==> src/rtl/mips_ctrl_pkg.sv <==
// Shared definitions for the multicycle MIPS control sequencer.
// Optional JAL support is selected with the JAL_EN macro.
package mips_ctrl_pkg;

  typedef enum logic [3:0] {
    FETCH, DECODE, EXEC_R, EXEC_I, MEM_ADDR, MEM_RD,
    MEM_WB, MEM_WR, WB_R, WB_I, BRANCH, JUMP
  } stateT;

  localparam logic [5:0] R_TYPE = 6'h00;
  localparam logic [5:0] ADDI   = 6'h08;
  localparam logic [5:0] ORI    = 6'h0d;
  localparam logic [5:0] ANDI   = 6'h0c;
  localparam logic [5:0] LUI    = 6'h0f;
  localparam logic [5:0] LW     = 6'h23;
  localparam logic [5:0] SW     = 6'h2b;
  localparam logic [5:0] BEQ    = 6'h04;
  localparam logic [5:0] BNE    = 6'h05;
  localparam logic [5:0] J      = 6'h02;
  localparam logic [5:0] JAL    = 6'h03;

  localparam logic [2:0] ALU_ADD   = 3'b100;
  localparam logic [2:0] ALU_SUB   = 3'b011;
  localparam logic [2:0] ALU_OR    = 3'b101;
  localparam logic [2:0] ALU_AND   = 3'b110;
  localparam logic [2:0] ALU_LUI   = 3'b010;
  localparam logic [2:0] ALU_RTYPE = 3'b111;

  localparam logic [1:0] SRCB_RT     = 2'b00;
  localparam logic [1:0] SRCB_FOUR   = 2'b01;
  localparam logic [1:0] SRCB_IMM    = 2'b10;
  localparam logic [1:0] SRCB_IMMSH2 = 2'b11;

  localparam logic [1:0] PC_ALU    = 2'b00;
  localparam logic [1:0] PC_ALUOUT = 2'b01;
  localparam logic [1:0] PC_JUMP   = 2'b10;

  typedef struct packed {
    logic       iorD;
    logic       memRead;
    logic       memWrite;
    logic       regDst;
    logic       memtoReg;
    logic       regWrite;
    logic       aluSrcA;
    logic [1:0] aluSrcB;
    logic [2:0] aluOp;
    logic [1:0] pcSource;
    logic       link;
  } ctrlT;

  // Static (Moore) control lines for a state; op is the opcode latched in DECODE.
  function automatic ctrlT decodeCtrl(stateT s, logic [5:0] op);
    ctrlT c;
    c = '0;
    case (s)
      FETCH: begin
        c.memRead = 1'b1;
        c.aluSrcB = SRCB_FOUR;
        c.aluOp   = ALU_ADD;
        c.pcSource = PC_ALU;
      end
      DECODE: begin
        c.aluSrcB = SRCB_IMMSH2;
        c.aluOp   = ALU_ADD;
      end
      EXEC_R: begin
        c.aluSrcA = 1'b1;
        c.aluSrcB = SRCB_RT;
        c.aluOp   = ALU_RTYPE;
      end
      EXEC_I: begin
        c.aluSrcA = 1'b1;
        c.aluSrcB = SRCB_IMM;
        case (op)
          ORI:     c.aluOp = ALU_OR;
          ANDI:    c.aluOp = ALU_AND;
          LUI:     c.aluOp = ALU_LUI;
          default: c.aluOp = ALU_ADD;
        endcase
      end
      MEM_ADDR: begin
        c.aluSrcA = 1'b1;
        c.aluSrcB = SRCB_IMM;
        c.aluOp   = ALU_ADD;
      end
      MEM_RD: begin
        c.iorD    = 1'b1;
        c.memRead = 1'b1;
      end
      MEM_WR: begin
        c.iorD     = 1'b1;
        c.memWrite = 1'b1;
      end
      MEM_WB: begin
        c.memtoReg = 1'b1;
        c.regWrite = 1'b1;
      end
      WB_R: begin
        c.regDst   = 1'b1;
        c.regWrite = 1'b1;
      end
      WB_I: c.regWrite = 1'b1;
      BRANCH: begin
        c.aluSrcA  = 1'b1;
        c.aluSrcB  = SRCB_RT;
        c.aluOp    = ALU_SUB;
        c.pcSource = PC_ALUOUT;
      end
      JUMP: begin
        c.pcSource = PC_JUMP;
`ifdef JAL_EN
        if (op == JAL) begin
          c.link     = 1'b1;
          c.regWrite = 1'b1;
        end
`endif
      end
      default: c = '0;
    endcase
    return c;
  endfunction

endpackage

==> src/rtl/multicycle_control_retire_counter.sv <==
// Retired-instruction counter: 32-bit wrapping increment with synchronous active-low clear.
module retire_counter (
  input  logic        clk,
  input  logic        clearN,
  input  logic        en,
  output logic [31:0] count
);

  always_ff @(posedge clk) begin
    if (!clearN)
      count <= '0;
    else if (en)
      count <= count + 32'd1;
  end

endmodule

==> src/rtl/multicycle_control.sv <==
// Multicycle MIPS control sequencer with memory-ready stalls and retire counting.
// Define JAL_EN to accept JAL (opcode 0x03) and drive Link in the JUMP state.
module multicycle_control (
  input  logic        clk,
  input  logic        reset,
  input  logic [5:0]  OP,
  input  logic        Zero,
  input  logic        mem_ready,
  output logic        IorD,
  output logic        MemRead,
  output logic        MemWrite,
  output logic        IRWrite,
  output logic        RegDst,
  output logic        MemtoReg,
  output logic        RegWrite,
  output logic        ALUSrcA,
  output logic [1:0]  ALUSrcB,
  output logic [2:0]  ALUOp,
  output logic [1:0]  PCSource,
  output logic        PCWrite,
  output logic        Link,
  output logic        illegal_op,
  output logic [31:0] retired
);
  import mips_ctrl_pkg::*;

  stateT      state, nextState;
  logic [5:0] opReg, nextOp;
  ctrlT       ctrlQ, ctrlOut;
  logic       retireNow;

  always_comb begin
    nextState = state;
    case (state)
      FETCH:    if (mem_ready) nextState = DECODE;
      DECODE: begin
        case (OP)
          R_TYPE:               nextState = EXEC_R;
          ADDI, ORI, ANDI, LUI: nextState = EXEC_I;
          LW, SW:               nextState = MEM_ADDR;
          BEQ, BNE:             nextState = BRANCH;
          J:                    nextState = JUMP;
`ifdef JAL_EN
          JAL:                  nextState = JUMP;
`endif
          default:              nextState = FETCH;
        endcase
      end
      EXEC_R:   nextState = WB_R;
      EXEC_I:   nextState = WB_I;
      MEM_ADDR: nextState = (opReg == LW) ? MEM_RD : MEM_WR;
      MEM_RD:   if (mem_ready) nextState = MEM_WB;
      MEM_WR:   if (mem_ready) nextState = FETCH;
      default:  nextState = FETCH;
    endcase
  end

  assign nextOp = (state == DECODE) ? OP : opReg;

  // Outputs are registered from the next state so they line up with the state register.
  always_ff @(posedge clk) begin
    if (!reset) begin
      state <= FETCH;
      opReg <= R_TYPE;
      ctrlQ <= decodeCtrl(FETCH, R_TYPE);
    end else begin
      state <= nextState;
      opReg <= nextOp;
      ctrlQ <= decodeCtrl(nextState, nextOp);
    end
  end

  assign ctrlOut  = reset ? ctrlQ : decodeCtrl(FETCH, R_TYPE);
  assign IorD     = ctrlOut.iorD;
  assign MemRead  = ctrlOut.memRead;
  assign MemWrite = ctrlOut.memWrite;
  assign RegDst   = ctrlOut.regDst;
  assign MemtoReg = ctrlOut.memtoReg;
  assign RegWrite = ctrlOut.regWrite;
  assign ALUSrcA  = ctrlOut.aluSrcA;
  assign ALUSrcB  = ctrlOut.aluSrcB;
  assign ALUOp    = ctrlOut.aluOp;
  assign PCSource = ctrlOut.pcSource;
  assign Link     = ctrlOut.link;

  assign IRWrite    = reset && (state == FETCH) && mem_ready;
  assign illegal_op = reset && (state == DECODE) && (nextState == FETCH);

  // PC load qualifies the state with the handshake or branch outcome of this cycle.
  always_comb begin
    PCWrite = 1'b0;
    if (reset) begin
      case (state)
        FETCH:   PCWrite = mem_ready;
        BRANCH:  PCWrite = (opReg == BNE) ? ~Zero : Zero;
        JUMP:    PCWrite = 1'b1;
        default: PCWrite = 1'b0;
      endcase
    end
  end

  always_comb begin
    case (state)
      WB_R, WB_I, MEM_WB, BRANCH, JUMP: retireNow = 1'b1;
      MEM_WR:                           retireNow = mem_ready;
      default:                          retireNow = 1'b0;
    endcase
  end

  retire_counter retireCounter (
    .clk    (clk),
    .clearN (reset),
    .en     (retireNow),
    .count  (retired)
  );

endmodule
==> config.mk <==
export PLATFORM = asap7
export DESIGN_NAME = multicycle_control
export DESIGN_NICKNAME = d
export VERILOG_FILES = /design/src/rtl/mips_ctrl_pkg.sv /design/src/rtl/multicycle_control_retire_counter.sv /design/src/rtl/multicycle_control.sv
export SDC_FILE = /design/constraint.sdc
export NUM_CORES = 1
export LEC_CHECK = 0
export ABC_AREA = 1
export ABC_CLOCK_PERIOD_IN_PS = 410
export BUFFER_PORTS_ARGS = -buffer_cell BUFx2_ASAP7_75t_R
export CAP_MARGIN = 30
export CORE_AREA = 1 1 11.4 13.7
export CORNER = TC
export CTS_CLUSTER_DIAMETER = 40
export DETAILED_ROUTE_END_ITERATION = 10
export DIE_AREA = 0 0 12.4 14.7
export MAX_ROUTING_LAYER = M5
export PLACE_DENSITY = 0.66
export SYNTH_ARGS = -nofsm -noshare
export SYNTH_HDL_FRONTEND = slang
export SYNTH_HIERARCHICAL = 1
export SYNTH_MINIMUM_KEEP_SIZE = 0
export SYNTH_SLANG_ARGS = --single-unit
==> constraint.sdc <==
# times in ps, capacitances in fF
create_clock -name clk -period 410 [get_ports clk]
set_input_delay 0 -clock clk [delete_from_list [all_inputs] [get_ports clk]]
set_output_delay 0 -clock clk [all_outputs]
set_load 2 [all_outputs]
==> run_results.csv, run 1 <==
group,metric,value,unit
outcome,status,"completed",
yosys,yosysMostFrequentCell,"NOR2x1",
sta,setup_slack,23.0,ps
yosys,synth_cell_types,35,
cts,clock_path_buffers,2,
sta,slew_viol_final,0,
placed_design,placed_cells,616,
hold_path,min_to,"opReg[0]",
hold_path,hold_path_depth,5,
sta,fin_crit_sh,0.944,
worst_setup_path,r2r_start,"state[0]",
global_routing,grt_pass1_vias,3694,
cts,numCtsBuffers,5,
placed_design,post-place-ws,57.4,ps
sta,tightest_slew,151,ps
global_routing,grt_use_total,0.0942,
floorplan,fp.dieH,14.7,um
drt,m2_length,383,um
pwr,power.leakage,52.6,nW
yosys,synth_area_leader_cell,"DFFHQNx1",
pwr,p_sw,0.0784,mW
hold_path,hp-start,"OP[0]",
drt,post_drt_wl_per_cell,1.62,um
drt,drt-initial-drc-count,31,
final_layout,diodes,0,
cts,root_buffer,"BUFx4",
sta,maxSlewHeadroom,0.528,
global_routing,grt_pass1_wl,1.69,mm
yosys,synth_commonest_cells,"NOR2x1, INVx1, NAND2x1",
placed_design,place.port_buffers,58,
sta,fmax,2.58,GHz
cts,cts_num_sinks,56,
pwr,p_comb_frac,0.137,
global_routing,grt_max_degree,37,
floorplan,io_pins,60,
worst_setup_path,cp-start-kind,"flip-flop",
floorplan,start_util,0.442,
worst_setup_path,arrival,387,ps
drt,wl_m4,60,um
sta,skew,5.39,ps
drt,ant_nets,0,
placed_design,gp_congestion,0.595,
floorplan,die_w,12.4,um
drt,vias,3750,
yosys,ys_top_cells_by_area,"DFFHQNx1, NOR2x1, NAND2x1",
placed_design,dp_hpwl,851,um
yosys,syn_avg_cell_area,0.119,um2
worst_setup_path,worst_ep_required_time,410,ps
final_layout,finalNetCount,550,
hold_path,hold_class,"in2reg",
yosys,syn_inst,479,
pwr,report.power.total,0.287,mW
yosys,syn_nets,489,
sta,setup_viol,0,
pwr,power.internal,0.209,mW
worst_setup_path,timing.rr.end,"ctrlQ[3]",
drt,wl_m3,544,um
yosys,yosysSeqAreaShare,0.287,
floorplan,dieArea,182,um2
yosys,synth-seq-cells,56,
final_layout,layout.cells.non_filler,632,
yosys,ys.flop_type,"DFFHQNx1",
floorplan,row_count,46,
pwr,p_sw_frac,0.273,
cts,htreeDepth,2,
sta,tns,0,ps
drt,routed_wl,1.03,mm
sta,hold_viol,0,
drt,drt-pass1-iter-count,4,
cts,clkTransAtPathRegs,30,ps
yosys,synth_top_area_share,0.287,
final_layout,flow.area_growth_from_synthesis,12.2,%
cts,tritoncts,"built",
drt,drc,0,
flow_run,max_cap_viol_count,0,
cts,ctsResizeCount,0,
pwr,p_clk_frac,0.284,
yosys,syn-cell-area,56.9,um2
cts,insertion_delay,60,ps
global_routing,gr-total-overflow,0,
drt,avgViaCountPerCell,5.93,
worst_setup_path,r2r_slack,52,ps
pwr,p_per_area,4500,mW/mm2
floorplan,coreArea,129,um2
worst_setup_path,criticalPathCategory,"reg2out",
pwr,pwr-share-seq,0.579,
yosys,synthArstFlopShare,0,
sta,rsz0062_at_grt,"no",
worst_setup_path,worstRegToRegCells,10,
worst_setup_path,endpoint_kind,"output pin",
worst_setup_path,critPathMaxFanout,7,
final_layout,layout-drive-gt1-share,0.276,
sta,fin_crit,387,ps
yosys,ys_warn_count,33,
pwr,vdd_drop_max,1980,uV
-- final cells by class --
cell class                 count  area (um2)
tie                            1      0.0437
clock buffer                   7       0.744
timing repair buffer          69        5.15
fill                         716        65.0
tap                           92        2.68
multi-input combinational    338        35.6
inverter                      69        3.25
sequential                    56        16.3
-- stage by stage --
step | hold WS, ps | area, um2 | util
finish | 1.39 | 63.8 | 0.496
global route | 0.422 | 63.8 | 0.496
CTS | 0.0131 | 63.8 | 0.496
detailed placement | 48.9 | 62.3 | 0.484
global placement | 47.5 | 62.3 | 0.484
floorplan | 13.9 | 56.9 | -
-- sequential cells by signal, indices dropped and copies added, names as in the netlist --
signal	count
ctrlQ	14
opReg	6
retireCounter/count	32
state	4
-- metal layers --
metal  track usage  vias to the layer above  part of all wire
M2           0.151                     1963              0.37
M4          0.0158                       39             0.058
M1               -                     1604                 -
M5          0.0213                        0             0.037
M7               -                        -                 0
M3           0.161                      144              0.53
M6               -                        0                 0
-- logic make-up (layout without fill, tap and decap cells) --
family,count (synthesis),after routing,share of synthesized area
AOI/OAI and AO/OA,71,71,0.140
other,1,1,0.000769
xor gates and xnor gates,1,1,0.00282
buffers and inverters,84,145,0.0856
and+or+nand+nor,266,266,0.484
DFF,56,56,0.287
-- layout by cell type (no fill, tap or decap), types with 2 or more instances in the layout --
master    instances
NAND2x1          58
OR3x1             3
BUFx4             5
NAND3x1          23
NOR3x1            8
NOR2x1           98
AND2x2           20
OA21x2            8
NOR2x2           19
AO21x1           12
AOI21x1          21
OAI21x1          26
INVx1            63
INVx5             2
AND3x1           19
BUFx2            65
DFFHQNx1         56
INVx3             2
AND2x4            2
NAND2x2          12
BUFx4f            2
BUFx3             3
-- timing repair --
item | CTS | global route
setup buffers | 2 | 0
setup endpoints to repair | 1 | 0
hold buffers | 7 | 0
hold endpoints to repair | 7 | 0
-- worst max-delay path: stages (launching register included) --
cell and delay [ps]:
DFFHQNx1 85, NOR2x2 43, NAND2x2 31, INVx5 15, AOI21x1 33, INVx3 16
NOR2x2 22, AND2x4 26, AND4x2 31, BUFx2 22
-- power by group through the flow --
stage,sequential (mW),clock (mW),combinational [mW]
after floorplan,0.173,0,0.0326
after global placement,0.173,0,0.0372
after detailed placement,0.173,0,0.0375
after CTS,0.166,0.0835,0.0397
after global routing,0.166,0.0876,0.0418
final,0.166,0.0817,0.0394
-- how the worst max path moves through the flow --
| stage | start | end | slack (ps) | cells after the start |
|---|---|---|---|---|
| floorplan | state[1] | ctrlQ[8] | 95 | 11 |
| global placement | state[0] | retireCounter/count[29] | 64 | 11 |
| detailed placement | state[0] | retireCounter/count[29] | 57 | 11 |
| CTS | state[0] | illegal_op | 23 | 9 |
| global route | state[0] | illegal_op | 8 | 9 |
| finish | state[0] | illegal_op | 23 | 9 |
Power figures use the tool's default switching activity.
==> run 2, diff against run 1 <==
--- a/config.mk
+++ b/config.mk
@@ -16,6 +16,7 @@
 export DIE_AREA = 0 0 12.4 14.7
 export MAX_ROUTING_LAYER = M5
 export PLACE_DENSITY = 0.66
+export SETUP_SLACK_MARGIN = 30.0
 export SYNTH_ARGS = -nofsm -noshare
 export SYNTH_HDL_FRONTEND = slang
 export SYNTH_HIERARCHICAL = 1
==> constraint.sdc (replaced) <==
# times in ps, capacitances in fF
create_clock -name clk -period 410 [get_ports clk]
set_input_delay 20.5 -clock clk [delete_from_list [all_inputs] [get_ports clk]]
set_output_delay 20.5 -clock clk [all_outputs]
set_load 2 [all_outputs]
==> run 2 against run 1 <==
Net effect: clock skew grew 0.50 ps; total power grew 10%; flip-flop and latch count did not move; critical path type unchanged; largest cell class unchanged.
==> run_results.csv, run 2 (synthesis gave the netlist of run 1 again) <==
group,metric,value,unit
outcome,status,"completed",
global_routing,grt_pass1_vias,3692,
cts,insertion_delay,62,ps
sta,tightest_slew,146,ps
floorplan,row_count,46,
final_layout,layout.cells.non_filler,634,
worst_setup_path,endpoint_kind,"output pin",
final_layout,flow.area_growth_from_synthesis,13.9,%
worst_setup_path,criticalPathCategory,"reg2out",
placed_design,post-place-ws,56.8,ps
floorplan,fp.dieH,14.7,um
placed_design,place.port_buffers,58,
pwr,power.leakage,54.5,nW
worst_setup_path,crit_buf_inv,2,
drt,vias,3732,
cts,htreeDepth,2,
worst_setup_path,r2r_slack,49,ps
worst_setup_path,worstRegToRegCells,12,
worst_setup_path,arrival,345,ps
final_layout,largestRegisters,"retireCounter/count x32, ctrlQ x14, opReg x6",
final_layout,layout_commonest_cell,"NOR2x1",
final_layout,diodes,0,
pwr,vdd_drop_max,2320,uV
worst_setup_path,cp-start-kind,"flip-flop",
drt,avgViaCountPerCell,5.89,
drt,drt-initial-drc-count,40,
drt,post_drt_wl_per_cell,1.62,um
global_routing,grt_max_degree,21,
placed_design,gp_congestion,0.578,
cts,clock_path_buffers,2,
floorplan,dieArea,182,um2
floorplan,coreArea,129,um2
sta,fmax,2.74,GHz
flow_run,max_cap_viol_count,0,
global_routing,grt_use_total,0.0939,
placed_design,dp_hpwl,858,um
global_routing,grt_pass1_wl,1.68,mm
sta,fin_crit,365,ps
cts,cts_num_sinks,56,
sta,fin_crit_sh,0.891,
worst_setup_path,cpPeakStageDelay,67,ps
worst_setup_path,r2r_start,"state[0]",
worst_setup_path,slowest_stage,"DFFHQNx1",
final_layout,design_area,64.8,um2
sta,setup_slack,44.8,ps
hold_path,hold_path_depth,3,
drt,routed_wl,1.03,mm
pwr,p_per_area,4880,mW/mm2
worst_setup_path,cp_common_cell,"AND2x4",
cts,numCtsBuffers,5,
final_layout,final_util,0.503,
cts,root_buffer,"BUFx4",
global_routing,gr-total-overflow,0,
worst_setup_path,critPathLaunch,"state[2]",
floorplan,start_util,0.442,
drt,ant_nets,0,
sta,skew,5.89,ps
cts,tritoncts,"built",
final_layout,layout-drive-gt1-share,0.282,
worst_setup_path,critPathMaxFanout,9,
final_layout,layout_common_cells,"NOR2x1, INVx1, BUFx2",
pwr,report.power.total,0.316,mW
hold_path,hold_class,"in2reg",
floorplan,io_pins,60,
cts,clkTransAtPathRegs,31,ps
worst_setup_path,path_depth,8,
sta,slew_viol_final,0,
final_layout,regMostFlops,"retireCounter/count",
hold_path,hp-start,"mem_ready",
sta,hold_viol,0,
final_layout,finalNetCount,551,
drt,drc,0,
sta,tns,0,ps
sta,maxSlewHeadroom,0.544,
worst_setup_path,worst_ep_required_time,390,ps
drt,drt-pass1-iter-count,2,
sta,setup_viol,0,
sta,hold_ws,1.74,ps
worst_setup_path,path_cells,"AND2x4 > NAND2x2 > BUFx4f > AOI21x1 > NOR2x1 > AND2x4 > AND4x2 > BUFx2",
placed_design,placed_area,62.5,um2
sta,rsz0062_at_grt,"no",
floorplan,die_w,12.4,um
final_layout,largest_register_ffs,32,
worst_setup_path,path_delay_family,"simple AND/OR/NAND/NOR gates",
placed_design,placed_cells,617,
==> run 2: changes by cell type in the layout (fill, tap and decap cells not counted), moves of 2 or more <==
cell | before | now
BUFx2 | 65 | 59
BUFx3 | 3 | 9
DFFHQNx1 | 56 | 54
DFFHQNx2 | 0 | 2
==> run 2: path summary, 6_finish.rpt <==
kind	to
worst max-delay path	illegal_op
worst min-delay path	ctrlQ[10]
worst max register to register	retireCounter/count[29]
worst min register to register	retireCounter/count[20]
==> run 2: layer usage <==
metal  routed length, um  share of wire  vias up  track usage
M1                     -              -     1607            -
M2                   396           0.39     1957        0.146
M3                   537           0.52      126        0.161
M4                    51          0.050       42       0.0172
M5                    42          0.041        0       0.0232
M6                     0              0        0            -
M7                     0              0        -            -
==> run 2: worst min-delay path, delay by kind of cell <==
| kind | cells | cell delay, ps |
|---|---|---|
| and+or+nand+nor | 2 | 40 |
| buffers and inverters | 1 | 18 |
==> run 2: final cells by class <==
cell class                      instances  area [um2]
Tap cell                               92        2.68
Clock inverter                          1       0.350
Clock buffer                            7        1.06
Fill cell                             714        64.0
Multi-Input combinational cell        338        35.7
Sequential cell                        56        16.4
Tie cell                                1      0.0437
Inverter                               69        3.25
Timing Repair Buffer                   70        5.35
==> run 2: power by group <==
group / internal [mW] / switching, mW
registers: 0.164 / 0.00198
clock network: 0.0533 / 0.0576
logic: 0.0137 / 0.0259
==> run 2: repair_timing <==
action                                  in CTS  in global routing
gates cloned                                 0                  0
gates resized for setup                      4                  0
setup buffers                                4                  4
endpoints found under the setup margin       1                  1
endpoints found under the hold margin        1                  0
hold buffers                                 1                  0
pin swaps                                    2                  1
==> run 3, diff against run 2 <==
--- a/config.mk
+++ b/config.mk
@@ -5,18 +5,19 @@
 export SDC_FILE = /design/constraint.sdc
 export NUM_CORES = 1
 export LEC_CHECK = 0
-export ABC_AREA = 1
 export ABC_CLOCK_PERIOD_IN_PS = 410
 export BUFFER_PORTS_ARGS = -buffer_cell BUFx2_ASAP7_75t_R
 export CAP_MARGIN = 30
-export CORE_AREA = 1 1 11.4 13.7
+export CORE_AREA = 1 1 10.2 12.3
 export CORNER = TC
+export CTS_BUF_LIST = BUFx16f_ASAP7_75t_R
 export CTS_CLUSTER_DIAMETER = 40
 export DETAILED_ROUTE_END_ITERATION = 10
-export DIE_AREA = 0 0 12.4 14.7
+export DIE_AREA = 0 0 11.2 13.3
 export MAX_ROUTING_LAYER = M5
-export PLACE_DENSITY = 0.66
+export PLACE_DENSITY = 0.68
 export SETUP_SLACK_MARGIN = 30.0
+export SKIP_LAST_GASP = 1
 export SYNTH_ARGS = -nofsm -noshare
 export SYNTH_HDL_FRONTEND = slang
 export SYNTH_HIERARCHICAL = 1
==> run 3 against run 2 <==
Net effect: non-clock buffer count fell by 5; global-route usage barely moved; clock skew fell by 3.1 ps; critical path depth fell by 1; via count fell by 15%; largest cell class unchanged; highest routed layer unchanged; largest power group unchanged; hold slack improved by 9.8 ps; area after synthesis fell by 22%; sequential share of layout area rose by 6.0 points; register-to-register slack improved by 3 ps.
==> run_results.csv, run 3 <==
group,metric,value,unit
final_layout,regMostFlops,"retireCounter/count",
drt,wl_m3,499,um
placed_design,gp_congestion,0.582,
cts,numCtsBuffers,5,
global_routing,grt_util_m3,0.174,
global_routing,grt_max_degree,31,
yosys,syn_inst,355,
sta,slew_viol_final,0,
sta,maxSlewHeadroom,0.460,
placed_design,placed_area,50.1,um2
drt,routed_wl,879,um
global_routing,grt_pass1_vias,3144,
worst_setup_path,critPathMaxFanout,13,
global_routing,top_usage_layer,"M3",
cts,clkTransAtPathRegs,13,ps
yosys,synth-seq-cells,56,
pwr,vdd_drop_max,3540,uV
final_layout,largestRegisters,"retireCounter/count x32, ctrlQ x14, opReg x6",
flow_run,max_cap_viol_count,0,
cts,tritoncts,"built",
global_routing,m4_usage,0.0180,
final_layout,final.fill_count,576,
worst_setup_path,criticalPathCategory,"reg2reg",
yosys,syn-cell-area,44.6,um2
sta,tns,0,ps
hold_path,hold_class,"in2reg",
yosys,yosysMostFrequentCell,"DFFHQNx1",
worst_setup_path,endpoint_kind,"flip-flop",
final_layout,design_area,52.2,um2
yosys,synthArstFlopShare,0,
global_routing,gr-total-overflow,0,
yosys,yosys.area_share.adder,0,
worst_setup_path,path_delay_family,"simple AND/OR/NAND/NOR gates",
pwr,report.power.total,0.360,mW
pwr,power.leakage,51.6,nW
cts,htreeDepth,2,
yosys,synth_xor_area_frac,0.0745,
global_routing,grtUsagem2,0.132,
floorplan,row_count,41,
yosys,synth_area_leader_cell,"DFFHQNx1",
drt,wl_m4,54,um
cts,cts_num_sinks,56,
worst_setup_path,cp_common_cell,"OR4x2",
sta,setup_viol,0,
yosys,ys.flop_type,"DFFHQNx1",
cts,ctsResizeCount,0,
sta,fmax,2.80,GHz
yosys,ys_warn_count,33,
sta,fin_crit_sh,0.872,
drt,post_drt_wl_per_cell,1.78,um
yosys,ys_top_cells_by_area,"DFFHQNx1, AND2x2, INVx1",
final_layout,diodes,0,
final_layout,layout_commonest_cell,"BUFx2",
final_layout,layout.cells.non_filler,494,
yosys,synth_top_area_share,0.366,
worst_setup_path,cp-start-kind,"flip-flop",
worst_setup_path,worst_ep_required_time,440,ps
sta,fin_crit,357,ps
final_layout,layout_common_cells,"BUFx2, DFFHQNx1, INVx1",
final_layout,finalNetCount,421,
yosys,synth_cell_types,35,
cts,clock_path_buffers,2,
drt,m2_length,292,um
yosys,synth-simple-area-share,0.364,
worst_setup_path,cpPeakStageDelay,76,ps
final_layout,flow.area_growth_from_synthesis,17.0,%
drt,drc,0,
global_routing,grt_use_total,0.0943,
placed_design,place.port_buffers,58,
drt,vias,3185,
worst_setup_path,arrival,388,ps
floorplan,start_util,0.442,
placed_design,placed_cells,483,
yosys,synth_comb_area_leader,"simple AND/OR/NAND/NOR gates",
yosys,syn_nets,365,
yosys,synth-compound-area-share,0.112,
sta,skew,2.76,ps
drt,avgViaCountPerCell,6.45,
pwr,p_per_area,6900,mW/mm2
drt,drt-pass1-iter-count,4,
cts,insertion_delay,42,ps
floorplan,coreArea,101,um2
drt,drt-initial-drc-count,59,
sta,hold_ws,11.5,ps
sta,hold_viol,0,
floorplan,die_w,11.2,um
cts,cts_hold_buffers,0,
floorplan,dieArea,149,um2
drt,ant_nets,0,
final_layout,layout-drive-gt1-share,0.383,
yosys,yosysSeqAreaShare,0.366,
floorplan,fp.dieH,13.3,um
worst_setup_path,slowest_stage,"DFFHQNx1",
worst_setup_path,path_cells,"OR4x1 > OAI21x1 > INVx1 > OR4x2 > OR4x2 > XNOR2x2 > AND2x2",
worst_setup_path,crit_buf_inv,1,
final_layout,largest_register_ffs,32,
yosys,syn_avg_cell_area,0.126,um2
placed_design,dp_hpwl,687,um
floorplan,io_pins,60,
yosys,synth_commonest_cells,"DFFHQNx1, INVx1, AND2x2",
global_routing,grt_pass1_wl,1.41,mm
sta,rsz0062_at_grt,"no",
cts,root_buffer,"BUFx16f",
outcome,status,"completed",
sta,tightest_slew,173,ps
-- run 3: worst paths after layout --
| path | start | endpoint | slack [ps] | cells after the start |
|---|---|---|---|---|
| setup reg to reg | state[2] | retireCounter/count[17] | 53 | 7 |
| hold reg to reg | retireCounter/count[31] | retireCounter/count[31] | 71 | 2 |
| setup / recovery | state[2] | retireCounter/count[17] | 53 | 7 |
| hold / removal | mem_ready | ctrlQ[10] | 12 | 2 |
-- run 3: cells by family (layout without fill, tap and decap cells) --
group,count (synthesis),count (layout)
and+or+nand+nor,169,169
buffers and inverters,65,122
DFF,56,56
AOI/OAI and AO/OA,44,44
xor gates and xnor gates,20,20
other,1,1
-- run 3: power breakdown --
part	internal [mW]	switching [mW]	leakage (nW)
clock	0.0876	0.0613	2.81
sequential	0.168	0.00223	12.3
combinational	0.0178	0.0230	36.5
-- run 3: area by class of cell --
type                            instances  area, um2  area share
Multi-Input combinational cell        233       24.6       0.471
Sequential cell                        56       16.3       0.313
Timing Repair Buffer                   65       4.84      0.0927
Tap cell                               82       2.39      0.0458
Inverter                               49       2.16      0.0413
Clock buffer                            5       1.60      0.0307
Clock inverter                          3      0.233     0.00447
Tie cell                                1     0.0437    0.000838
-- run 3: per-stage QoR --
step,util,setup WS [ps]
after floorplan,-,67.5
after global placement,0.496,55.9
after detailed placement,0.496,52.0
after CTS,0.514,36.9
after global routing,0.517,42.6
final,0.517,52.6
-- run 3: what timing repair did --
action | CTS | global route
setup buffers | 0 | 3
endpoints found under the hold margin | 0 | 0
setup endpoints to repair | 0 | 1
-- run 3: metal layers --
metal,up-vias,share of wire
M7,-,0
M3,143,0.57
M1,1316,-
M6,0,0
M5,0,0.038
M2,1683,0.33
M4,43,0.061
